## src/rtl/mips_pkg.sv

```systemverilog
// ---------------------------------------------------------------------------
// mips_pkg
// Shared encodings for the multicycle MIPS control path:
//   statetype_t  - 4-bit FSM state encoding (FETCH=0 .. BNEEX=12)
//   OP_*         - 6-bit opcodes recognised by the controller
//   ALUOP_*      - 3-bit aluop codes handed to the external ALU decoder
//   ctrl_t       - bundle of every control signal the output decoder produces
// ---------------------------------------------------------------------------
package mips_pkg;

    typedef enum logic [3:0] {
        FETCH   = 4'd0,
        DECODE  = 4'd1,
        MEMADR  = 4'd2,
        MEMRD   = 4'd3,
        MEMWB   = 4'd4,
        MEMWR   = 4'd5,
        RTYPEEX = 4'd6,
        RTYPEWB = 4'd7,
        BEQEX   = 4'd8,
        IMMEX   = 4'd9,
        IMMWB   = 4'd10,
        JEX     = 4'd11,
        BNEEX   = 4'd12
    } statetype_t;

    localparam logic [5:0] OP_RTYPE = 6'b000000;
    localparam logic [5:0] OP_LW    = 6'b100011;
    localparam logic [5:0] OP_SW    = 6'b101011;
    localparam logic [5:0] OP_BEQ   = 6'b000100;
    localparam logic [5:0] OP_BNE   = 6'b000101;
    localparam logic [5:0] OP_ADDI  = 6'b001000;
    localparam logic [5:0] OP_ANDI  = 6'b001100;
    localparam logic [5:0] OP_ORI   = 6'b001101;
    localparam logic [5:0] OP_SLTI  = 6'b001010;
    localparam logic [5:0] OP_J     = 6'b000010;

    localparam logic [2:0] ALUOP_ADD   = 3'b000;
    localparam logic [2:0] ALUOP_SUB   = 3'b001;
    localparam logic [2:0] ALUOP_FUNCT = 3'b010;
    localparam logic [2:0] ALUOP_OR    = 3'b011;
    localparam logic [2:0] ALUOP_AND   = 3'b100;
    localparam logic [2:0] ALUOP_SLT   = 3'b101;

    // Full control vector. pcwrite/branch/bne stay internal to the controller
    // and are folded into pcen at the top level.
    typedef struct packed {
        logic       iord;
        logic       memwrite;
        logic       irwrite;
        logic       regdst;
        logic       memtoreg;
        logic       regwrite;
        logic       alusrca;
        logic [1:0] alusrcb;
        logic [1:0] pcsrc;
        logic [2:0] aluop;
        logic       immext;
        logic       pcwrite;
        logic       branch;
        logic       bne;
    } ctrl_t;

endpackage

```

## src/rtl/mc_outdec.sv

```systemverilog
// ---------------------------------------------------------------------------
// mc_outdec
// Purely combinational output decoder: maps the current FSM state (and, in
// IMMEX only, the opcode) to the full control vector.
// Ports:
//   state_i  in   statetype_t  state to decode
//   op_i     in   6            opcode, used to pick aluop/immext in IMMEX
//   ctrl_o   out  ctrl_t       decoded control signals
// ---------------------------------------------------------------------------
module mc_outdec
    import mips_pkg::*;
(
    input  statetype_t  state_i,
    input  logic [5:0]  op_i,
    output ctrl_t       ctrl_o
);

    always_comb begin
        // Everything idles at 0; unused encodings fall through to this.
        ctrl_o = '0;
        case (state_i)
            FETCH: begin
                ctrl_o.irwrite = 1'b1;
                ctrl_o.pcwrite = 1'b1;
                ctrl_o.alusrcb = 2'b01;
                ctrl_o.aluop   = ALUOP_ADD;
            end
            DECODE: begin
                // Precompute the branch target PC+4+(imm<<2) into ALUOut.
                ctrl_o.alusrcb = 2'b11;
                ctrl_o.aluop   = ALUOP_ADD;
            end
            MEMADR: begin
                ctrl_o.alusrca = 1'b1;
                ctrl_o.alusrcb = 2'b10;
            end
            MEMRD: begin
                ctrl_o.iord = 1'b1;
            end
            MEMWB: begin
                ctrl_o.memtoreg = 1'b1;
                ctrl_o.regwrite = 1'b1;
            end
            MEMWR: begin
                ctrl_o.iord     = 1'b1;
                ctrl_o.memwrite = 1'b1;
            end
            RTYPEEX: begin
                ctrl_o.alusrca = 1'b1;
                ctrl_o.alusrcb = 2'b00;
                ctrl_o.aluop   = ALUOP_FUNCT;
            end
            RTYPEWB: begin
                ctrl_o.regdst   = 1'b1;
                ctrl_o.regwrite = 1'b1;
            end
            BEQEX: begin
                ctrl_o.alusrca = 1'b1;
                ctrl_o.aluop   = ALUOP_SUB;
                ctrl_o.pcsrc   = 2'b01;
                ctrl_o.branch  = 1'b1;
            end
            IMMEX: begin
                ctrl_o.alusrca = 1'b1;
                ctrl_o.alusrcb = 2'b10;
                // Logical immediates are zero-extended; arithmetic ones signed.
                case (op_i)
                    OP_ADDI: ctrl_o.aluop = ALUOP_ADD;
                    OP_ORI: begin
                        ctrl_o.aluop  = ALUOP_OR;
                        ctrl_o.immext = 1'b1;
                    end
                    OP_ANDI: begin
                        ctrl_o.aluop  = ALUOP_AND;
                        ctrl_o.immext = 1'b1;
                    end
                    OP_SLTI: ctrl_o.aluop = ALUOP_SLT;
                    default: ctrl_o.aluop = ALUOP_ADD;
                endcase
            end
            IMMWB: begin
                ctrl_o.regwrite = 1'b1;
            end
            JEX: begin
                ctrl_o.pcsrc   = 2'b10;
                ctrl_o.pcwrite = 1'b1;
            end
            BNEEX: begin
                ctrl_o.alusrca = 1'b1;
                ctrl_o.aluop   = ALUOP_SUB;
                ctrl_o.pcsrc   = 2'b01;
                ctrl_o.bne     = 1'b1;
            end
            default: ;
        endcase
    end

endmodule

```

## src/rtl/mc_controller.sv

```systemverilog
// ---------------------------------------------------------------------------
// mc_controller
// Moore control FSM for a shared-memory multicycle MIPS datapath. Owns the
// state register and next-state logic, and combines pcwrite/branch/bne with
// the ALU zero flag into the single PC enable.
// Ports:
//   clk, reset                 rising-edge clock, synchronous active-high reset
//   op[5:0], zero              opcode from IR, ALU zero flag
//   iord, memwrite, irwrite,   memory / IR controls
//   regdst, memtoreg, regwrite register-file controls
//   alusrca, alusrcb[1:0],     ALU operand selects
//   aluop[2:0], immext         ALU operation class, immediate extension
//   pcsrc[1:0], pcen           PC source select and PC enable
//   state_o[3:0]               current state (0 while reset is high)
// ---------------------------------------------------------------------------
module mc_controller
    import mips_pkg::*;
(
    input  logic       clk,
    input  logic       reset,
    input  logic [5:0] op,
    input  logic       zero,
    output logic       iord,
    output logic       memwrite,
    output logic       irwrite,
    output logic       regdst,
    output logic       memtoreg,
    output logic       regwrite,
    output logic       alusrca,
    output logic [1:0] alusrcb,
    output logic [1:0] pcsrc,
    output logic [2:0] aluop,
    output logic       immext,
    output logic       pcen,
    output logic [3:0] state_o
);

    statetype_t state_q;
    statetype_t state_d;
    statetype_t dec_state;
    ctrl_t      ctrl;

    always_ff @(posedge clk) begin
        if (reset) begin
            state_q <= FETCH;
        end else begin
            state_q <= state_d;
        end
    end

    always_comb begin
        state_d = FETCH;
        case (state_q)
            FETCH:  state_d = DECODE;
            DECODE: begin
                case (op)
                    OP_LW, OP_SW:                      state_d = MEMADR;
                    OP_RTYPE:                          state_d = RTYPEEX;
                    OP_BEQ:                            state_d = BEQEX;
                    OP_BNE:                            state_d = BNEEX;
                    OP_ADDI, OP_ANDI, OP_ORI, OP_SLTI: state_d = IMMEX;
                    OP_J:                              state_d = JEX;
                    default:                           state_d = FETCH;
                endcase
            end
            MEMADR: begin
                if (op == OP_LW) begin
                    state_d = MEMRD;
                end else if (op == OP_SW) begin
                    state_d = MEMWR;
                end else begin
                    state_d = FETCH;
                end
            end
            MEMRD:   state_d = MEMWB;
            RTYPEEX: state_d = RTYPEWB;
            IMMEX:   state_d = IMMWB;
            default: state_d = FETCH;
        endcase
    end

    // The state register only changes on the next edge, so during a reset
    // cycle the outputs are decoded as if already in FETCH.
    assign dec_state = reset ? FETCH : state_q;

    mc_outdec u_outdec (
        .state_i (dec_state),
        .op_i    (op),
        .ctrl_o  (ctrl)
    );

    assign iord     = ctrl.iord;
    assign regdst   = ctrl.regdst;
    assign memtoreg = ctrl.memtoreg;
    assign alusrca  = ctrl.alusrca;
    assign alusrcb  = ctrl.alusrcb;
    assign pcsrc    = ctrl.pcsrc;
    assign aluop    = ctrl.aluop;
    assign immext   = ctrl.immext;

    // Write enables are suppressed while reset is held so an aborted
    // instruction cannot commit anything.
    assign memwrite = ctrl.memwrite & ~reset;
    assign irwrite  = ctrl.irwrite  & ~reset;
    assign regwrite = ctrl.regwrite & ~reset;
    assign pcen     = ~reset & (ctrl.pcwrite
                              | (ctrl.branch & zero)
                              | (ctrl.bne & ~zero));

    assign state_o  = reset ? 4'd0 : 4'(state_q);

endmodule
```

## config.mk

```make
export PLATFORM = ihp-sg13g2
export DESIGN_NAME = mc_controller
export DESIGN_NICKNAME = d
export VERILOG_FILES = /design/src/rtl/mips_pkg.sv /design/src/rtl/mc_outdec.sv /design/src/rtl/mc_controller.sv
export SDC_FILE = /design/constraint.sdc
export NUM_CORES = 1
export LEC_CHECK = 0
export ABC_CLOCK_PERIOD_IN_PS = 1500
export BUFFER_PORTS_ARGS = -buffer_cell sg13g2_buf_2
export CORE_AREA = 18 18 81 84
export CTS_CLUSTER_SIZE = 4
export DETAILED_ROUTE_END_ITERATION = 12
export DIE_AREA = 0 0 99 102
export SLEW_MARGIN = 10
export SYNTH_ARGS = -nofsm -noshare
export SYNTH_HDL_FRONTEND = slang
export SYNTH_SLANG_ARGS = --single-unit
```

## constraint.sdc

```tcl
create_clock -name clk -period 1.5 [get_ports clk]
set_input_delay 0.3 -clock clk [delete_from_list [all_inputs] [get_ports clk]]
set_output_delay 0.3 -clock clk [all_outputs]
set_load 0.1 [all_outputs]
```

## ihp-sg13g2_excerpts/config.mk

```make
# Some lines of ihp-sg13g2/config.mk
# The design's config.mk overrides what is set with ?=.
export DONT_USE_CELLS += \
sg13g2_lgcp_1 \
sg13g2_sighold \
sg13g2_slgcp_1 \
sg13g2_dfrbp_2
export CORE_MARGIN ?= 17.5
export PLACE_DENSITY ?= 0.65
export MIN_ROUTING_LAYER    ?= Metal2
export MAX_ROUTING_LAYER    ?= Metal5
```

## ihp-sg13g2_excerpts/tech.lef

```lef
# Some lines of ihp-sg13g2/lef/sg13g2_tech.lef
LAYER Metal1
  TYPE ROUTING ;
  DIRECTION HORIZONTAL ;
  PITCH 0.42 ;
  WIDTH 0.16 ;
END Metal1
LAYER Metal2
  TYPE ROUTING ;
  DIRECTION VERTICAL ;
  PITCH 0.48 ;
  WIDTH 0.20 ;
END Metal2
LAYER Metal3
  TYPE ROUTING ;
  DIRECTION HORIZONTAL ;
  PITCH 0.42 ;
  WIDTH 0.20 ;
END Metal3
LAYER Metal4
  TYPE ROUTING ;
  DIRECTION VERTICAL ;
  PITCH 0.48 ;
  WIDTH 0.20 ;
END Metal4
LAYER Metal5
  TYPE ROUTING ;
  DIRECTION HORIZONTAL ;
  PITCH 0.42 ;
  WIDTH 0.20 ;
END Metal5
# Some lines of ihp-sg13g2/lef/sg13g2_stdcell.lef
SITE CoreSite
  CLASS CORE ;
  SIZE 0.48 BY 3.78 ;
END CoreSite
```

## ihp-sg13g2_excerpts/setRC.tcl

```tcl
# Some lines of ihp-sg13g2/setRC.tcl
# kohm/um and pF/um, for estimates until the routed wires are extracted.
set_layer_rc -layer Metal2 -resistance 2.53519E-03 -capacitance 1.69121E-04
set_layer_rc -layer Metal3 -resistance 1.54329E-03 -capacitance 1.82832E-04
set_layer_rc -layer Metal4 -resistance 6.31424E-04 -capacitance 1.66454E-04
set_layer_rc -layer Metal5 -resistance 6.84051E-04 -capacitance 8.57431E-05
set_wire_rc -signal -resistance 2.07259E-03 -capacitance 1.73072E-04
set_wire_rc -clock -resistance 2.48603E-03 -capacitance 1.44812E-04
```

## ihp-sg13g2_excerpts/cells.lib

```liberty
/* Excerpt of the cell library that the flow read, with its values unchanged. It holds, for a
   selection of cell families, the type with the most instances after synthesis of run 1. It also
   covers part of the worst setup path after layout of run 1. Some of that path's arcs have their
   delay table, in full. Other cells, attributes and tables are omitted. */
/* ihp-sg13g2/lib/sg13g2_stdcell_typ_1p20V_25C.lib */
library (sg13g2_stdcell_typ_1p20V_25C) {
  delay_model : table_lookup;
  capacitive_load_unit (1,pf);
  leakage_power_unit : "1pW";
  time_unit : "1ns";
  voltage_unit : "1V";
  input_threshold_pct_fall : 50;
  input_threshold_pct_rise : 50;
  nom_temperature : 25;
  nom_voltage : 1.2;
  output_threshold_pct_fall : 50;
  output_threshold_pct_rise : 50;
  slew_lower_threshold_pct_fall : 20;
  slew_lower_threshold_pct_rise : 20;
  slew_upper_threshold_pct_fall : 80;
  slew_upper_threshold_pct_rise : 80;
  operating_conditions (sg13g2_stdcell_typ_1p20V_25C) {
    process : 1;
    temperature : 25;
    voltage : 1.2;
  }
  lu_table_template (TIMING_DELAY_7x7ds1) {
    variable_1 : input_net_transition;
    variable_2 : total_output_net_capacitance;
  }
  cell (sg13g2_a21oi_1) {
    area : 9.072;
    cell_leakage_power : 114.477;
    pin (Y) {
      direction : "output";
      function : "!((A1*A2)+B1)";
    }
    pin (A1) {
      direction : "input";
      capacitance : 0.00301392;
    }
    pin (A2) {
      direction : "input";
      capacitance : 0.00304949;
    }
    pin (B1) {
      direction : "input";
      capacitance : 0.00287829;
    }
  }
  cell (sg13g2_and2_1) {
    area : 9.072;
    pin (X) {
      direction : "output";
      function : "(A*B)";
      timing () {
        related_pin : "A";
        timing_sense : positive_unate;
        timing_type : combinational;
        cell_rise (TIMING_DELAY_7x7ds1) {
          index_1 ("0.0186, 0.0966, 0.174, 0.3294, 0.6408, 1.263, 2.5074");
          index_2 ("0.001, 0.0234, 0.039, 0.0648, 0.108, 0.18, 0.3");
          values ( \
            "0.0662975, 0.135082, 0.178785, 0.250414, 0.370133, 0.569514, 0.901405", \
            "0.0984872, 0.168245, 0.211872, 0.283658, 0.403311, 0.603293, 0.934841", \
            "0.119611, 0.190195, 0.234048, 0.305842, 0.425474, 0.624939, 0.957404", \
            "0.149466, 0.222967, 0.266575, 0.337999, 0.457728, 0.657588, 0.989787", \
            "0.189275, 0.270038, 0.31354, 0.384691, 0.503639, 0.703789, 1.03538", \
            "0.24278, 0.336912, 0.380839, 0.4522, 0.570777, 0.769751, 1.10164", \
            "0.314294, 0.430414, 0.478318, 0.550556, 0.670703, 0.870141, 1.2022" \
          );
        }
      }
    }
    pin (A) {
      direction : "input";
      capacitance : 0.00254256;
    }
    pin (B) {
      direction : "input";
      capacitance : 0.00253612;
    }
  }
  cell (sg13g2_nand3_1) {
    area : 9.072;
    cell_leakage_power : 87.1848;
    pin (Y) {
      direction : "output";
      function : "!(A*B*C)";
    }
    pin (A) {
      direction : "input";
      capacitance : 0.00287977;
    }
    pin (B) {
      direction : "input";
      capacitance : 0.00300949;
    }
    pin (C) {
      direction : "input";
      capacitance : 0.00297917;
    }
  }
  cell (sg13g2_nor2_1) {
    area : 7.2576;
    cell_leakage_power : 82.9235;
    pin (Y) {
      direction : "output";
      function : "!(A+B)";
    }
    pin (A) {
      direction : "input";
      capacitance : 0.00304068;
    }
    pin (B) {
      direction : "input";
      capacitance : 0.00291906;
    }
  }
  cell (sg13g2_nor3_2) {
    area : 16.3296;
    pin (Y) {
      direction : "output";
      function : "!(A+B+C)";
      timing () {
        related_pin : "B";
        timing_sense : negative_unate;
        timing_type : combinational;
        cell_rise (TIMING_DELAY_7x7ds1) {
          index_1 ("0.0186, 0.0966, 0.174, 0.3294, 0.6408, 1.263, 2.5074");
          index_2 ("0.001, 0.0468, 0.078, 0.1296, 0.216, 0.36, 0.6");
          values ( \
            "0.0646975, 0.269395, 0.406645, 0.633352, 1.01275, 1.64505, 2.69874", \
            "0.0892436, 0.298488, 0.43628, 0.663492, 1.04352, 1.67575, 2.72967", \
            "0.103805, 0.324675, 0.46273, 0.689967, 1.07028, 1.70316, 2.75697", \
            "0.121817, 0.374676, 0.516109, 0.744561, 1.12484, 1.75806, 2.81241", \
            "0.144463, 0.459076, 0.61494, 0.853322, 1.23753, 1.87139, 2.92623", \
            "0.178861, 0.584793, 0.771326, 1.04058, 1.44919, 2.09473, 3.1501", \
            "0.233236, 0.762208, 1.00207, 1.33103, 1.8054, 2.50736, 3.5984" \
          );
        }
      }
    }
    pin (A) {
      direction : "input";
      capacitance : 0.00575969;
    }
    pin (B) {
      direction : "input";
      capacitance : 0.0057518;
    }
    pin (C) {
      direction : "input";
      capacitance : 0.00557185;
    }
  }
  cell (sg13g2_o21ai_1) {
    area : 9.072;
    cell_leakage_power : 126.64;
    pin (Y) {
      direction : "output";
      function : "!((A1+A2)*B1)";
    }
    pin (A1) {
      direction : "input";
      capacitance : 0.00337155;
    }
    pin (A2) {
      direction : "input";
      capacitance : 0.0033406;
    }
    pin (B1) {
      direction : "input";
      capacitance : 0.00320963;
    }
  }
}
```

# After elaboration in Yosys (flattened, before gate mapping)
# Cells that the tools add are included.
# op_classes
eq_ne,26
n_mux,21
bitwise_logic,10
reduce_logical,12
# ops
op,n
$pmux W4 S6,2
$eq A4 B4 Y1 const B,6
$eq A6 B4 Y1 const B,4
$eq A4 B3 Y1 const B,5
$pmux W3 S3,2
$eq A4 B2 Y1 const B,4
$eq A6 B3 Y1 const B,2
$eq A6 B6 Y1 const B,2
$mux W1,12
$reduce_or A2 Y1,6
$eq A4 B1 Y1 const B,2
$logic_not A4 Y1,2
$and A1 B1 Y1,6
$eq A6 B2 Y1 const B,1
$logic_not A6 Y1,1
$mux W3,2
$pmux W2 S3,1
$reduce_or A5 Y1,1
$mux W4,1
$pmux W2 S2,1
$reduce_or A4 Y1,1
$reduce_or A3 Y1,1
$not A1 Y1,2
$or A1 B1 Y1,2
# totals
reg_bits,4
inputBits,9
output_inout_bits,20
elab_cells,70

# Depth between registers and ports, before layout
# Gate-level depths: netlist of run 1.
# logic_depth
word_depth,7
depth_mapped,5
mapped_depth_nobuf,5

# Cells and area by module
# Synthesis of run 1 repeated with hierarchy kept, for this count alone.
# unflattened
hier_cells,102
area_unflattened_um2,1161.1
# modules_own_cells
mod,instances,cells_each,area_each_um2,seq_area_each_um2
mc_controller,1,61,743.8,196.0
mc_outdec,1,41,417.3,0.0

# Worst setup path after synthesis of run 1
# OpenSTA, ideal clock, no wires.
# synth_timing
kind,input-to-output
startpoint,in reset
endpoint,out aluop[2]
arrival_time_ps,1855
required_ps,1200
setup_slack_ps,-655
path_stages,4
path_buffers,0
path_cell_list,nand2b_1 inv_2 nand4_1 nor3_1
# synth_via
elab_chain_len,4
elab_cells_between_ends,7
classes_between,4 x eq/ne; 2 x mux; 1 x reduce/logical
# synth_lines
item,line,rtl
start: declaration,mc_controller.sv:20,"input logic reset,"
$mux W4 (*),n/a,
via state_o[0],mc_controller.sv:35,output logic [3:0] state_o
$eq A4 B4 Y1,mc_outdec.sv:21,case (state_i)
$reduce_or A2 Y1 (no source line),n/a,
$pmux W3 S3 (*),mc_outdec.sv:21,
end: declaration,mc_controller.sv:32,"output logic [2:0] aluop,"
# The timed path passes the listed nets; every way through them passes the cells marked *.

# Worst setup path after layout of run 1
# layout_timing
startpoint,reg state_q[3]
endpoint,out aluop[2]
# layout_via
elab_chain_len,4
elab_cells_between_ends,7
classes_between,4 x eq/ne; 2 x mux; 1 x reduce/logical
# layout_lines
item,line,rtl
start: declaration,mc_controller.sv:38,statetype_t state_q;
start signal: assignment,mc_controller.sv:47,state_q <= state_d;
$mux W4 (*),mc_controller.sv:84,assign dec_state = reset ? FETCH : state_q;
$eq A4 B4 Y1,mc_outdec.sv:21,
$reduce_or A2 Y1 (no source line),n/a,
$pmux W3 S3 (*),mc_outdec.sv:21,
# Every way passes the cells marked *; elsewhere a longest branch is shown, timed or not.

# Cells and area after synthesis of run 1, for the excerpt's cell types
# synth_cells_by_type
lib_cell,n,area_um2
nor2_1,12,87.1
a21oi_1,11,99.8
nand3_1,7,63.5
o21ai_1,5,45.4
and2_1,4,36.3
types not in the excerpt (24),62,792.9
all cells,101,1124.9

# Slew, load and delay along the final worst setup path of run 1
# Extracted parasitics: loads include the wires, and delays are computed at the effective capacitance, not at the whole load.
# layout_path_start
kind,reg-to-output
launch_clk_at_ns,0.1306
# layout_arcs
lib_cell,pins,edge_in_out,wire_delay_in_ns,input_slew_ns,output_load_pF,arc_delay_ns
dfrbpq_2,CLK -> Q,rise -> rise,0.0000,0.0269,0.0232,0.2062
nor2b_2,B_N -> Y,rise -> rise,0.0003,0.0589,0.0084,0.1200
and2_1,A -> X,rise -> rise,0.0001,0.0601,0.0093,0.1092
nand4_1,A -> Y,rise -> fall,0.0001,0.0502,0.0048,0.0984
buf_2,A -> X,fall -> fall,0.0000,0.0916,0.0169,0.1166
buf_2,A -> X,fall -> fall,0.0003,0.0394,0.0077,0.0798
nor3_2,B -> Y,fall -> rise,0.0001,0.0255,0.0193,0.1487
buf_16,A -> X,rise -> rise,0.0003,0.1526,0.1040,0.1316
# layout_capture
arrival_time_ns,1.1442
required_ns,1.2000
setup_slack_ns,0.0558

==> run_results.csv, run 1 <==
group,metric,value,unit
outcome,status,"complete, no violations",
timing,slew_headroom,91.3,%
timing,final.min_clock_period,1.44,ns
clock_tree,clock-root-buffer,"buf_2",
setup_path,critical_path_buf_inv_count,3,
finish,nFillCells,270,
logic_synthesis,synth_seq_cells,4,
place,dp_hpwl,2430,um
timing,final_hold_viol_count,0,
power_and_ir_drop,cellPowerDensity,199,nW/um^2
floorplan,start_util,28.1,%
route,dr.first_iter.drc_count,69,
finish,largest_register_ffs,4,
floorplan,core_area,4010,um^2
setup_path,crit_path_cell_trace,"nor2b_2 -> and2_1 -> nand4_1 -> buf_2 -> buf_2 -> nor3_2 -> buf_16",
finish,reg_top3,"state_q x4",
finish,diodes,0,
timing,finalSetupViolations,0,
worst_hold_path,min_from,"state_q[2]",
logic_synthesis,synth-main-ff-cell,"dfrbpq_1",
clock_tree,clock-sinks,4,
power_and_ir_drop,leakage,154,nW
route,drt_wl_total,2960,um
timing,final-max-slew-violation-count,0,
place,gp_congestion,0.530,
logic_synthesis,synth_area_leaders,"dfrbpq_1 17%, a21oi_1 8.9%, nor2_1 7.7%, nor4_1 5.8%, nand3_1 5.6%",
floorplan,die_area,10100,um^2
floorplan,io_pins,29,
finish,drive_above_1_share,31.7,%
setup_path,crit_family,"simple AND/OR/NAND/NOR gates",
route,vias,821,
timing,rsz0062_at_grt,"yes",
setup_path,critPathArrivalTime,1.14,ns
floorplan,die_h,102,um
place,numPortBuffers,28,
power_and_ir_drop,finalPower,0.000337,W
global_route,grt_usage,4.27,%
worst_hold_path,hp-class,"reg2reg",
timing,skew,0.00117,ns
finish,top_register,"state_q",
route,drt-pass1-iter-count,4,
flow_run,cap_violations,0,
global_route,grt_overflow_total,0,
clock_tree,cts_tree,"done",
timing,fmax,0.692,GHz
timing,drv_fanout,0,
logic_synthesis,ys_seq_area_share,17.4,%
timing,fin_tns_setup,0,ns
route,wl_metal3,1420,um
logic_synthesis,synth_top_cell_area_share,17.4,%
floorplan,num_tap_cells,0,
route,drc,0,
setup_path,cp_max_fo,5,
logic_synthesis,syn_area,1120,um^2
logic_synthesis,synth.largest_area_cell,"dfrbpq_1",
global_route,grt_max_degree,9,
floorplan,die_w,99,um
logic_synthesis,netlist-cell-type-count,29,
setup_path,timing.rr.start,"state_q[1]",
clock_tree,clk_latency,0.13,ns
setup_path,critical_path_class,"reg2out",
logic_synthesis,syn_area_per_cell,11.1,um^2
setup_path,critPathLaunchType,"flip-flop",
finish,nets,153,
finish,area_delta_synth_final,50.3,%
setup_path,cpMostUsedCell,"buf_2",
timing,worstMarginPinSlew,0.218,ns
logic_synthesis,synth_warnings,1,
setup_path,endpoint_kind,"output port",
timing,fin_crit_sh,96.3,%
setup_path,crit_slowest_cell,"dfrbpq_2",
route,wire_per_inst,20.9,um
clock_tree,clk_pin_slew,0.03,ns
route,ant_nets,0,
logic_synthesis,synthCells,101,
global_route,antenna_found_initial,0,
power_and_ir_drop,peakVddDrop,0.00112,V
setup_path,crit_start,"state_q[3]",
clock_tree,cts_hold_buffers,0,
clock_tree,clock_path_buffers,2,
setup_path,max_stage_delay,0.21,ns
floorplan,row_count,17,
global_route,grt_pass1_wl,4860,um
route,drt-metal2-wl,1480,um
clock_tree,cts-buffers-inserted,3,
global_route,grt_pass1_vias,800,
route,via_per_inst,5.78,
clock_tree,htree_levels,1,
route,wl_metal4,66,um
setup_path,required,1.20,ns
==> synth_stat cells, types with 4 or more instances <==
cell,number
a21oi_1,11
and2_1,4
buf_1,4
dfrbpq_1,4
inv_1,5
nand2_1,7
nand3_1,7
nor2_1,12
nor2b_1,5
nor3_1,7
nor4_1,6
o21ai_1,5
==> worst paths after layout <==
path           endpoint  slack [ns]  cells after the start
max            aluop[2]        0.06                      7
min          state_q[0]        0.38                      2
max reg2reg  state_q[1]        0.48                      5
min reg2reg  state_q[0]        0.38                      2
==> area by class of cell <==
type	count	area (um^2)	share of cell area [%]
clock buffer	3	27.2	1.61
inverter	7	49.0	2.90
multi-input combinational	82	818	48.4
sequential	4	200	11.8
tie	4	29.0	1.72
timing repair buffer	42	568	33.6
==> metal layers <==
metal	GRT usage (%)	up-vias	part of all wire (%)
Metal5	0	-	0
Metal4	0	0	2.2
Metal3	6.47	25	48
Metal2	11.0	367	50
Metal1	-	429	-
==> kinds of logic after synthesis <==
kind of cell / after synthesis / synth area share [%]
buffers and inverters: 14 / 12.3
other: 1 / 0.645
XOR/XNOR: 3 / 3.87
AND/OR/NAND/NOR: 59 / 47.7
flip-flops: 4 / 17.4
multiplexers: 1 / 1.61
AO/OA/AOI/OAI: 19 / 16.5
==> cell usage in the layout (no fill, tap or decap) <==
cell type	synthesis	routed
nor2_2	0	1
inv_1	5	5
buf_8	0	1
inv_4	1	2
nand2b_2	0	1
xnor2_1	2	2
buf_4	0	2
buf_16	1	5
nor2b_1	5	4
o21ai_1	5	5
nor4_1	6	6
nor2_1	12	11
a21o_1	2	2
nand2b_1	2	1
nand4_1	1	1
buf_1	4	11
xor2_1	1	1
nor2b_2	1	2
or3_1	3	3
nor3_1	7	4
and3_1	1	1
nor3_2	0	3
mux2_1	1	1
dfrbpq_1	4	2
or2_1	2	2
a221oi_1	1	1
buf_2	2	26
and2_1	4	4
or4_1	1	1
tiehi	1	4
nand2_1	7	7
dfrbpq_2	0	2
a21oi_1	11	11
nand3_1	7	7
==> power breakdown <==
group | switching [W] | internal (W)
clock | 0.0000236 | 0.0000389
sequential | 0.00000394 | 0.000149
combinational | 0.0000799 | 0.0000416
total | 0.000108 | 0.000229
==> stage by stage <==
stage                     instance area (um^2)  hold slack, ns  setup slack, ns  util, %  instances
after global placement                    1590           0.397           0.0335     39.6        135
after detailed placement                  1590           0.393          -0.0155     39.6        135
after global routing                      1690           0.401          -0.0374     42.2        142
after floorplan                           1170           0.363           -0.521        -        104
after CTS                                 1640           0.393         0.000258     41.0        141
final                                     1690           0.381           0.0557     42.2        142
==> worst register-to-register path: stages (launching register included) <==
cell,delay (ns)
dfrbpq_1,0.23
buf_1,0.20
buf_1,0.13
nand3_1,0.12
nor4_1,0.13
or3_1,0.10
==> what timing repair did <==
| item | in CTS | in global routing |
|---|---|---|
| setup buffers | 3 | 1 |
| hold endpoints to repair | 0 | 0 |
| setup endpoints to repair | 4 | 9 |
| pin swaps | 3 | 2 |
| gates resized for setup | 1 | 8 |
No activity file was read; power rests on OpenSTA's default activity.
==> run 2, diff against run 1 <==
--- a/config.mk
+++ b/config.mk
@@ -11,6 +11,7 @@
 export CTS_CLUSTER_SIZE = 4
 export DETAILED_ROUTE_END_ITERATION = 12
 export DIE_AREA = 0 0 99 102
+export SETUP_SLACK_MARGIN = 0.15
 export SLEW_MARGIN = 10
 export SYNTH_ARGS = -nofsm -noshare
 export SYNTH_HDL_FRONTEND = slang
==> run 2 against run 1 <==
Net effect:
- core utilization is 7.4 points higher
- sequential share of layout area is 1.6 points lower
- total power is 5.1% higher
- largest power group unchanged
- maximum frequency is 2.2% higher
- sequential cell count stayed put
- routed wire length is 11% higher
- clock power is 1% higher
- via count is 3.3% higher
==> run_results.csv, run 2 (synthesized netlist as in run 1, its figures left out) <==
group,metric,value,unit
floorplan,num_tap_cells,0,
clock_tree,clock_path_buffers,2,
place,dp.cells,139,
finish,layout.area.seq,203,um^2
worst_hold_path,min_from,"state_q[3]",
setup_path,r2r_end,"state_q[2]",
setup_path,reg2reg_depth,6,
timing,fin_crit_sh,94.2,%
timing,finalSetupViolations,0,
global_route,antenna_found_initial,0,
global_route,grt_max_degree,9,
floorplan,die_area,10100,um^2
clock_tree,clock-sinks,4,
floorplan,row_count,17,
clock_tree,cts-buffers-inserted,3,
route,ant_nets,0,
place,numPortBuffers,28,
setup_path,cpMostUsedCell,"buf_4",
clock_tree,htree_levels,1,
power_and_ir_drop,leakage,146,nW
clock_tree,clock-root-buffer,"buf_2",
timing,final-max-slew-violation-count,0,
finish,final_common_cell,"buf_1",
power_and_ir_drop,netSwitchingFraction,32.3,%
timing,skew,0.000433,ns
worst_hold_path,min_to,"state_q[3]",
finish,nets,161,
power_and_ir_drop,seqPwrFrac,43.3,%
route,drt_wl_total,3300,um
floorplan,io_pins,29,
finish,layout_common_cells,"18 x buf_1, 16 x buf_2, 10 x nor2_1, 9 x a21oi_1, 8 x buf_16",
finish,largest_register_ffs,4,
route,vias,848,
worst_hold_path,holdPathStages,2,
place,gp_congestion,0.525,
timing,fin_tns_setup,0,ns
timing,worstMarginPinSlew,0.219,ns
route,drc,0,
power_and_ir_drop,power.internal,0.000240,W
setup_path,max_stage_delay,0.18,ns
finish,multi_input_area,856,um^2
setup_path,crit_path_cell_trace,"buf_4 -> nand2b_1 -> inv_4 -> nand4_1 -> buf_4 -> o21ai_1 -> buf_16",
clock_tree,cts_tree,"done",
outcome,status,"complete, no violations",
timing,drv_fanout,0,
timing,final.min_clock_period,1.41,ns
finish,nFillCells,240,
clock_tree,clk_latency,0.13,ns
finish,drive_above_1_share,37.3,%
place,place_area,1790,um^2
setup_path,timing.rr.start,"state_q[1]",
global_route,grt_pass1_wl,5250,um
finish,postLayoutCellArea,1990,um^2
setup_path,regToRegSetupSlack,0.54,ns
power_and_ir_drop,peakVddDrop,0.00115,V
finish,finalNonFillerCells,150,
setup_path,critPathArrivalTime,1.11,ns
setup_path,endpoint_kind,"output port",
setup_path,critPathLaunchType,"input pin",
power_and_ir_drop,clkPwrFrac,17.9,%
power_and_ir_drop,finalPower,0.000354,W
setup_path,crit_slowest_cell,"o21ai_1",
global_route,grt_usage,4.64,%
finish,area_delta_synth_final,76.6,%
flow_run,cap_violations,0,
clock_tree,clk_pin_slew,0.03,ns
clock_tree,cts_hold_buffers,0,
floorplan,die_h,102,um
timing,timing.hold.ws,0.325,ns
route,dr.first_iter.drc_count,31,
power_and_ir_drop,combPwrFrac,38.8,%
power_and_ir_drop,switchingPower,0.000114,W
floorplan,core_area,4010,um^2
setup_path,cp_max_fo,7,
global_route,grt_overflow_total,0,
timing,rsz0062_at_grt,"yes",
timing,final_hold_viol_count,0,
setup_path,required,1.20,ns
timing,fmax,0.708,GHz
place,dp_hpwl,2660,um
worst_hold_path,hp-class,"reg2reg",
route,drt-pass1-iter-count,4,
floorplan,die_w,99,um
finish,reg_top3,"state_q x4",
power_and_ir_drop,cellPowerDensity,178,nW/um^2
route,via_per_inst,5.65,
setup_path,critical_path_class,"in2out",
finish,diodes,0,
global_route,grt_pass1_vias,805,
route,wire_per_inst,22.0,um
finish,top_register,"state_q",
timing,slew_headroom,91.3,%
floorplan,start_util,28.1,%
## run 2: cell types whose count changed in the layout (fill, tap and decap cells not counted), moves of 2 or more
cell,delta
nor4_2,+2
inv_1,-2
a21oi_2,+2
a21oi_1,-2
dfrbpq_2,+2
buf_8,+3
nor4_1,-2
buf_1,+7
buf_4,+5
buf_16,+3
dfrbpq_1,-2
buf_2,-10
## run 2: final cells by class
type	count	share of cell area (%)
Tie cell	4	1.46
Multi-Input combinational cell	82	43.1
Timing Repair Buffer	50	40.6
Clock buffer	3	1.37
Sequential cell	4	10.2
Inverter	7	3.20
## run 2: stage by stage
stage                     util [%]  setup WS (ns)
after floorplan                  -         -0.425
after global placement        44.7         0.0192
after detailed placement      44.7        -0.0301
after CTS                     47.7         0.0853
after global routing          49.5        0.00537
final                         49.5         0.0866
## run 2: power groups by stage
| stage | Combinational (W) | Clock, W | Sequential, W |
|---|---|---|---|
| after global routing | 0.000147 | 0.0000720 | 0.000154 |
| final | 0.000137 | 0.0000634 | 0.000154 |
| after floorplan | 0.0000910 | 0 | 0.000152 |
| after CTS | 0.000132 | 0.0000635 | 0.000154 |
| after global placement | 0.000123 | 0 | 0.000155 |
| after detailed placement | 0.000125 | 0 | 0.000155 |
## run 2: worst max path at each step
stage	end	from
2_1_floorplan	aluop[0]	reset
3_3_place_gp	aluop[1]	reset
3_5_place_dp	aluop[0]	reset
4_1_cts	aluop[0]	state_q[3]
5_1_grt	aluop[1]	state_q[3]
6_report	aluop[0]	reset
## run 2: repair_timing
action | CTS | global route
pin swaps | 4 | 6
setup buffers | 6 | 2
endpoints found under the setup margin | 13 | 14
gates resized for setup | 8 | 12
hold endpoints to repair | 0 | 0
## run 2: worst max-delay path, delay by kind of cell
| kind | cells | cell delay, ns |
|---|---|---|
| compound gates | 1 | 0.18 |
| simple gates | 2 | 0.25 |
| buf+inv | 4 | 0.37 |
## run 2: routing by layer
metal	vias to the layer above	wire length (um)	global-route usage, %	share of wire [%]
Metal5	-	0	0	0
Metal4	0	28	0	0.85
Metal3	14	1350	6.32	41
Metal2	386	1920	12.9	58
Metal1	448	-	-	-
==> run 3, diff against run 2 <==
--- a/config.mk
+++ b/config.mk
@@ -7,10 +7,10 @@
 export LEC_CHECK = 0
 export ABC_CLOCK_PERIOD_IN_PS = 1500
 export BUFFER_PORTS_ARGS = -buffer_cell sg13g2_buf_2
-export CORE_AREA = 18 18 81 84
+export CORE_AREA = 25 25 88 91
 export CTS_CLUSTER_SIZE = 4
 export DETAILED_ROUTE_END_ITERATION = 12
-export DIE_AREA = 0 0 99 102
+export DIE_AREA = 0 0 113 116
 export SETUP_SLACK_MARGIN = 0.15
 export SLEW_MARGIN = 10
 export SYNTH_ARGS = -nofsm -noshare
==> run 3 against run 2 <==
Net effect:
- clock power up 20%
- maximum frequency down 0.35%
- clock skew up 0.0055 ns
- first-iteration DRC count up 94%
- sequential cell count unchanged
- cell count up 0.67%
==> run_results.csv, run 3 (synthesized netlist as in run 1, its figures left out) <==
group,metric,value,unit
worst_hold_path,hp-class,"in2reg",
floorplan,core_area,4010,um^2
clock_tree,clk_latency,0.14,ns
route,drt-pass1-iter-count,4,
route,drc,0,
power_and_ir_drop,cellPowerDensity,184,nW/um^2
floorplan,die_area,13100,um^2
route,drt_wl_total,3650,um
setup_path,max_stage_delay,0.21,ns
setup_path,crit_slowest_cell,"o21ai_1",
setup_path,crit_path_cell_trace,"buf_8 -> nand2b_1 -> inv_4 -> nand4_1 -> buf_2 -> o21ai_1 -> buf_16",
clock_tree,clock_path_buffers,2,
route,ant_nets,0,
floorplan,num_tap_cells,0,
timing,finalSetupViolations,0,
floorplan,start_util,28.1,%
global_route,grt_max_degree,9,
timing,timing.hold.ws,0.397,ns
clock_tree,cts_tree,"done",
route,wl_metal3,1530,um
floorplan,io_pins,29,
clock_tree,cts_hold_buffers,0,
clock_tree,htree_levels,1,
finish,area_delta_synth_final,78.2,%
flow_run,cap_violations,0,
floorplan,die_w,113,um
clock_tree,clock-root-buffer,"buf_2",
timing,setup_slack,0.0817,ns
clock_tree,clock-sinks,4,
route,dr.first_iter.drc_count,60,
timing,fin_crit_sh,94.6,%
global_route,grt_pass1_vias,839,
setup_path,critPathArrivalTime,1.12,ns
global_route,grt_usage,3.71,%
setup_path,endpoint_kind,"output port",
finish,reg_top3,"state_q x4",
power_and_ir_drop,leakage,148,nW
timing,rsz0062_at_grt,"yes",
place,pre_cts_ws,-0.0173,ns
finish,nets,161,
place,gp_congestion,0.515,
timing,worstMarginPinSlew,0.238,ns
timing,slew_headroom,90.5,%
finish,diodes,0,
power_and_ir_drop,peakVddDrop,0.00129,V
clock_tree,clk_pin_slew,0.03,ns
global_route,grt_overflow_total,0,
finish,layout_common_cells,"20 x buf_2, 16 x buf_1, 9 x nor2_1, 9 x a21oi_1, 8 x buf_16",
setup_path,required,1.20,ns
route,vias,851,
finish,final_common_cell,"buf_2",
global_route,antenna_found_initial,0,
timing,final_hold_viol_count,0,
timing,final-max-slew-violation-count,0,
timing,final.min_clock_period,1.42,ns
route,top_layer,"Metal4",
timing,fmax,0.705,GHz
setup_path,critical_path_class,"in2out",
finish,finalNonFillerCells,151,
route,wire_per_inst,24.1,um
place,dp_hpwl,2820,um
setup_path,cp_max_fo,4,
finish,top_register,"state_q",
finish,drive_above_1_share,41.1,%
timing,drv_fanout,0,
place,numPortBuffers,28,
timing,skew,0.00598,ns
clock_tree,cts-buffers-inserted,3,
floorplan,row_count,17,
floorplan,die_h,116,um
route,wl_metal4,70,um
route,via_per_inst,5.64,
setup_path,critPathLaunchType,"input pin",
finish,largest_register_ffs,4,
place,dp.cells,136,
outcome,status,"complete, no violations",
route,drt-metal2-wl,2050,um
global_route,grt_pass1_wl,5480,um
## run 3: final timing paths
check / endpoint / start / cells after the start / slack (ns)
worst max-delay path: aluop[1] / reset / 7 / 0.08
worst min-delay path: state_q[2] / op[3] / 2 / 0.40
worst max register to register: state_q[2] / state_q[1] / 6 / 0.51
worst min register to register: state_q[3] / state_q[3] / 3 / 0.42
## run 3: where the power goes
group	total, W	internal (W)	switching (W)
combinational	0.000139	0.0000517	0.0000873
clock	0.0000760	0.0000465	0.0000294
sequential	0.000154	0.000150	0.00000364
total	0.000369	0.000248	0.000120
## run 3: final cells by class
type / count / area (um^2)
sequential: 4 / 203
fill: 229 / 2000
multi-input combinational: 82 / 867
clock buffer: 4 / 34.5
timing repair buffer: 50 / 807
inverter: 7 / 63.5
tie: 4 / 29.0
## run 3: worst max-delay path: cells and delay by family
kind	cells	cell delay [ns]
AO/OA/AOI/OAI	1	0.21
buffers and inverters	4	0.36
AND/OR/NAND/NOR	2	0.24
## run 3: timing repair
action,in CTS,in global routing
gates resized for setup,15,7
setup endpoints to repair,15,14
gates cloned,0,0
setup buffers,8,3
pin swaps,4,4
## run 3: stage by stage
step	TNS, ns	instance area [um^2]	utilization, %	power [W]
6_report	0	2000	50.0	0.000369
3_5_place_dp	-0.0173	1770	44.2	0.000278
2_1_floorplan	-1.74	1300	-	0.000243
5_1_grt	0	2000	50.0	0.000385
3_3_place_gp	0	1770	44.2	0.000277
4_1_cts	0	1940	48.5	0.000366
## run 3: routing by layer
metal	global-route usage [%]	vias to the layer above
Metal5	0	-
Metal1	-	445
Metal3	5.32	17
Metal2	9.99	389
Metal4	0	0
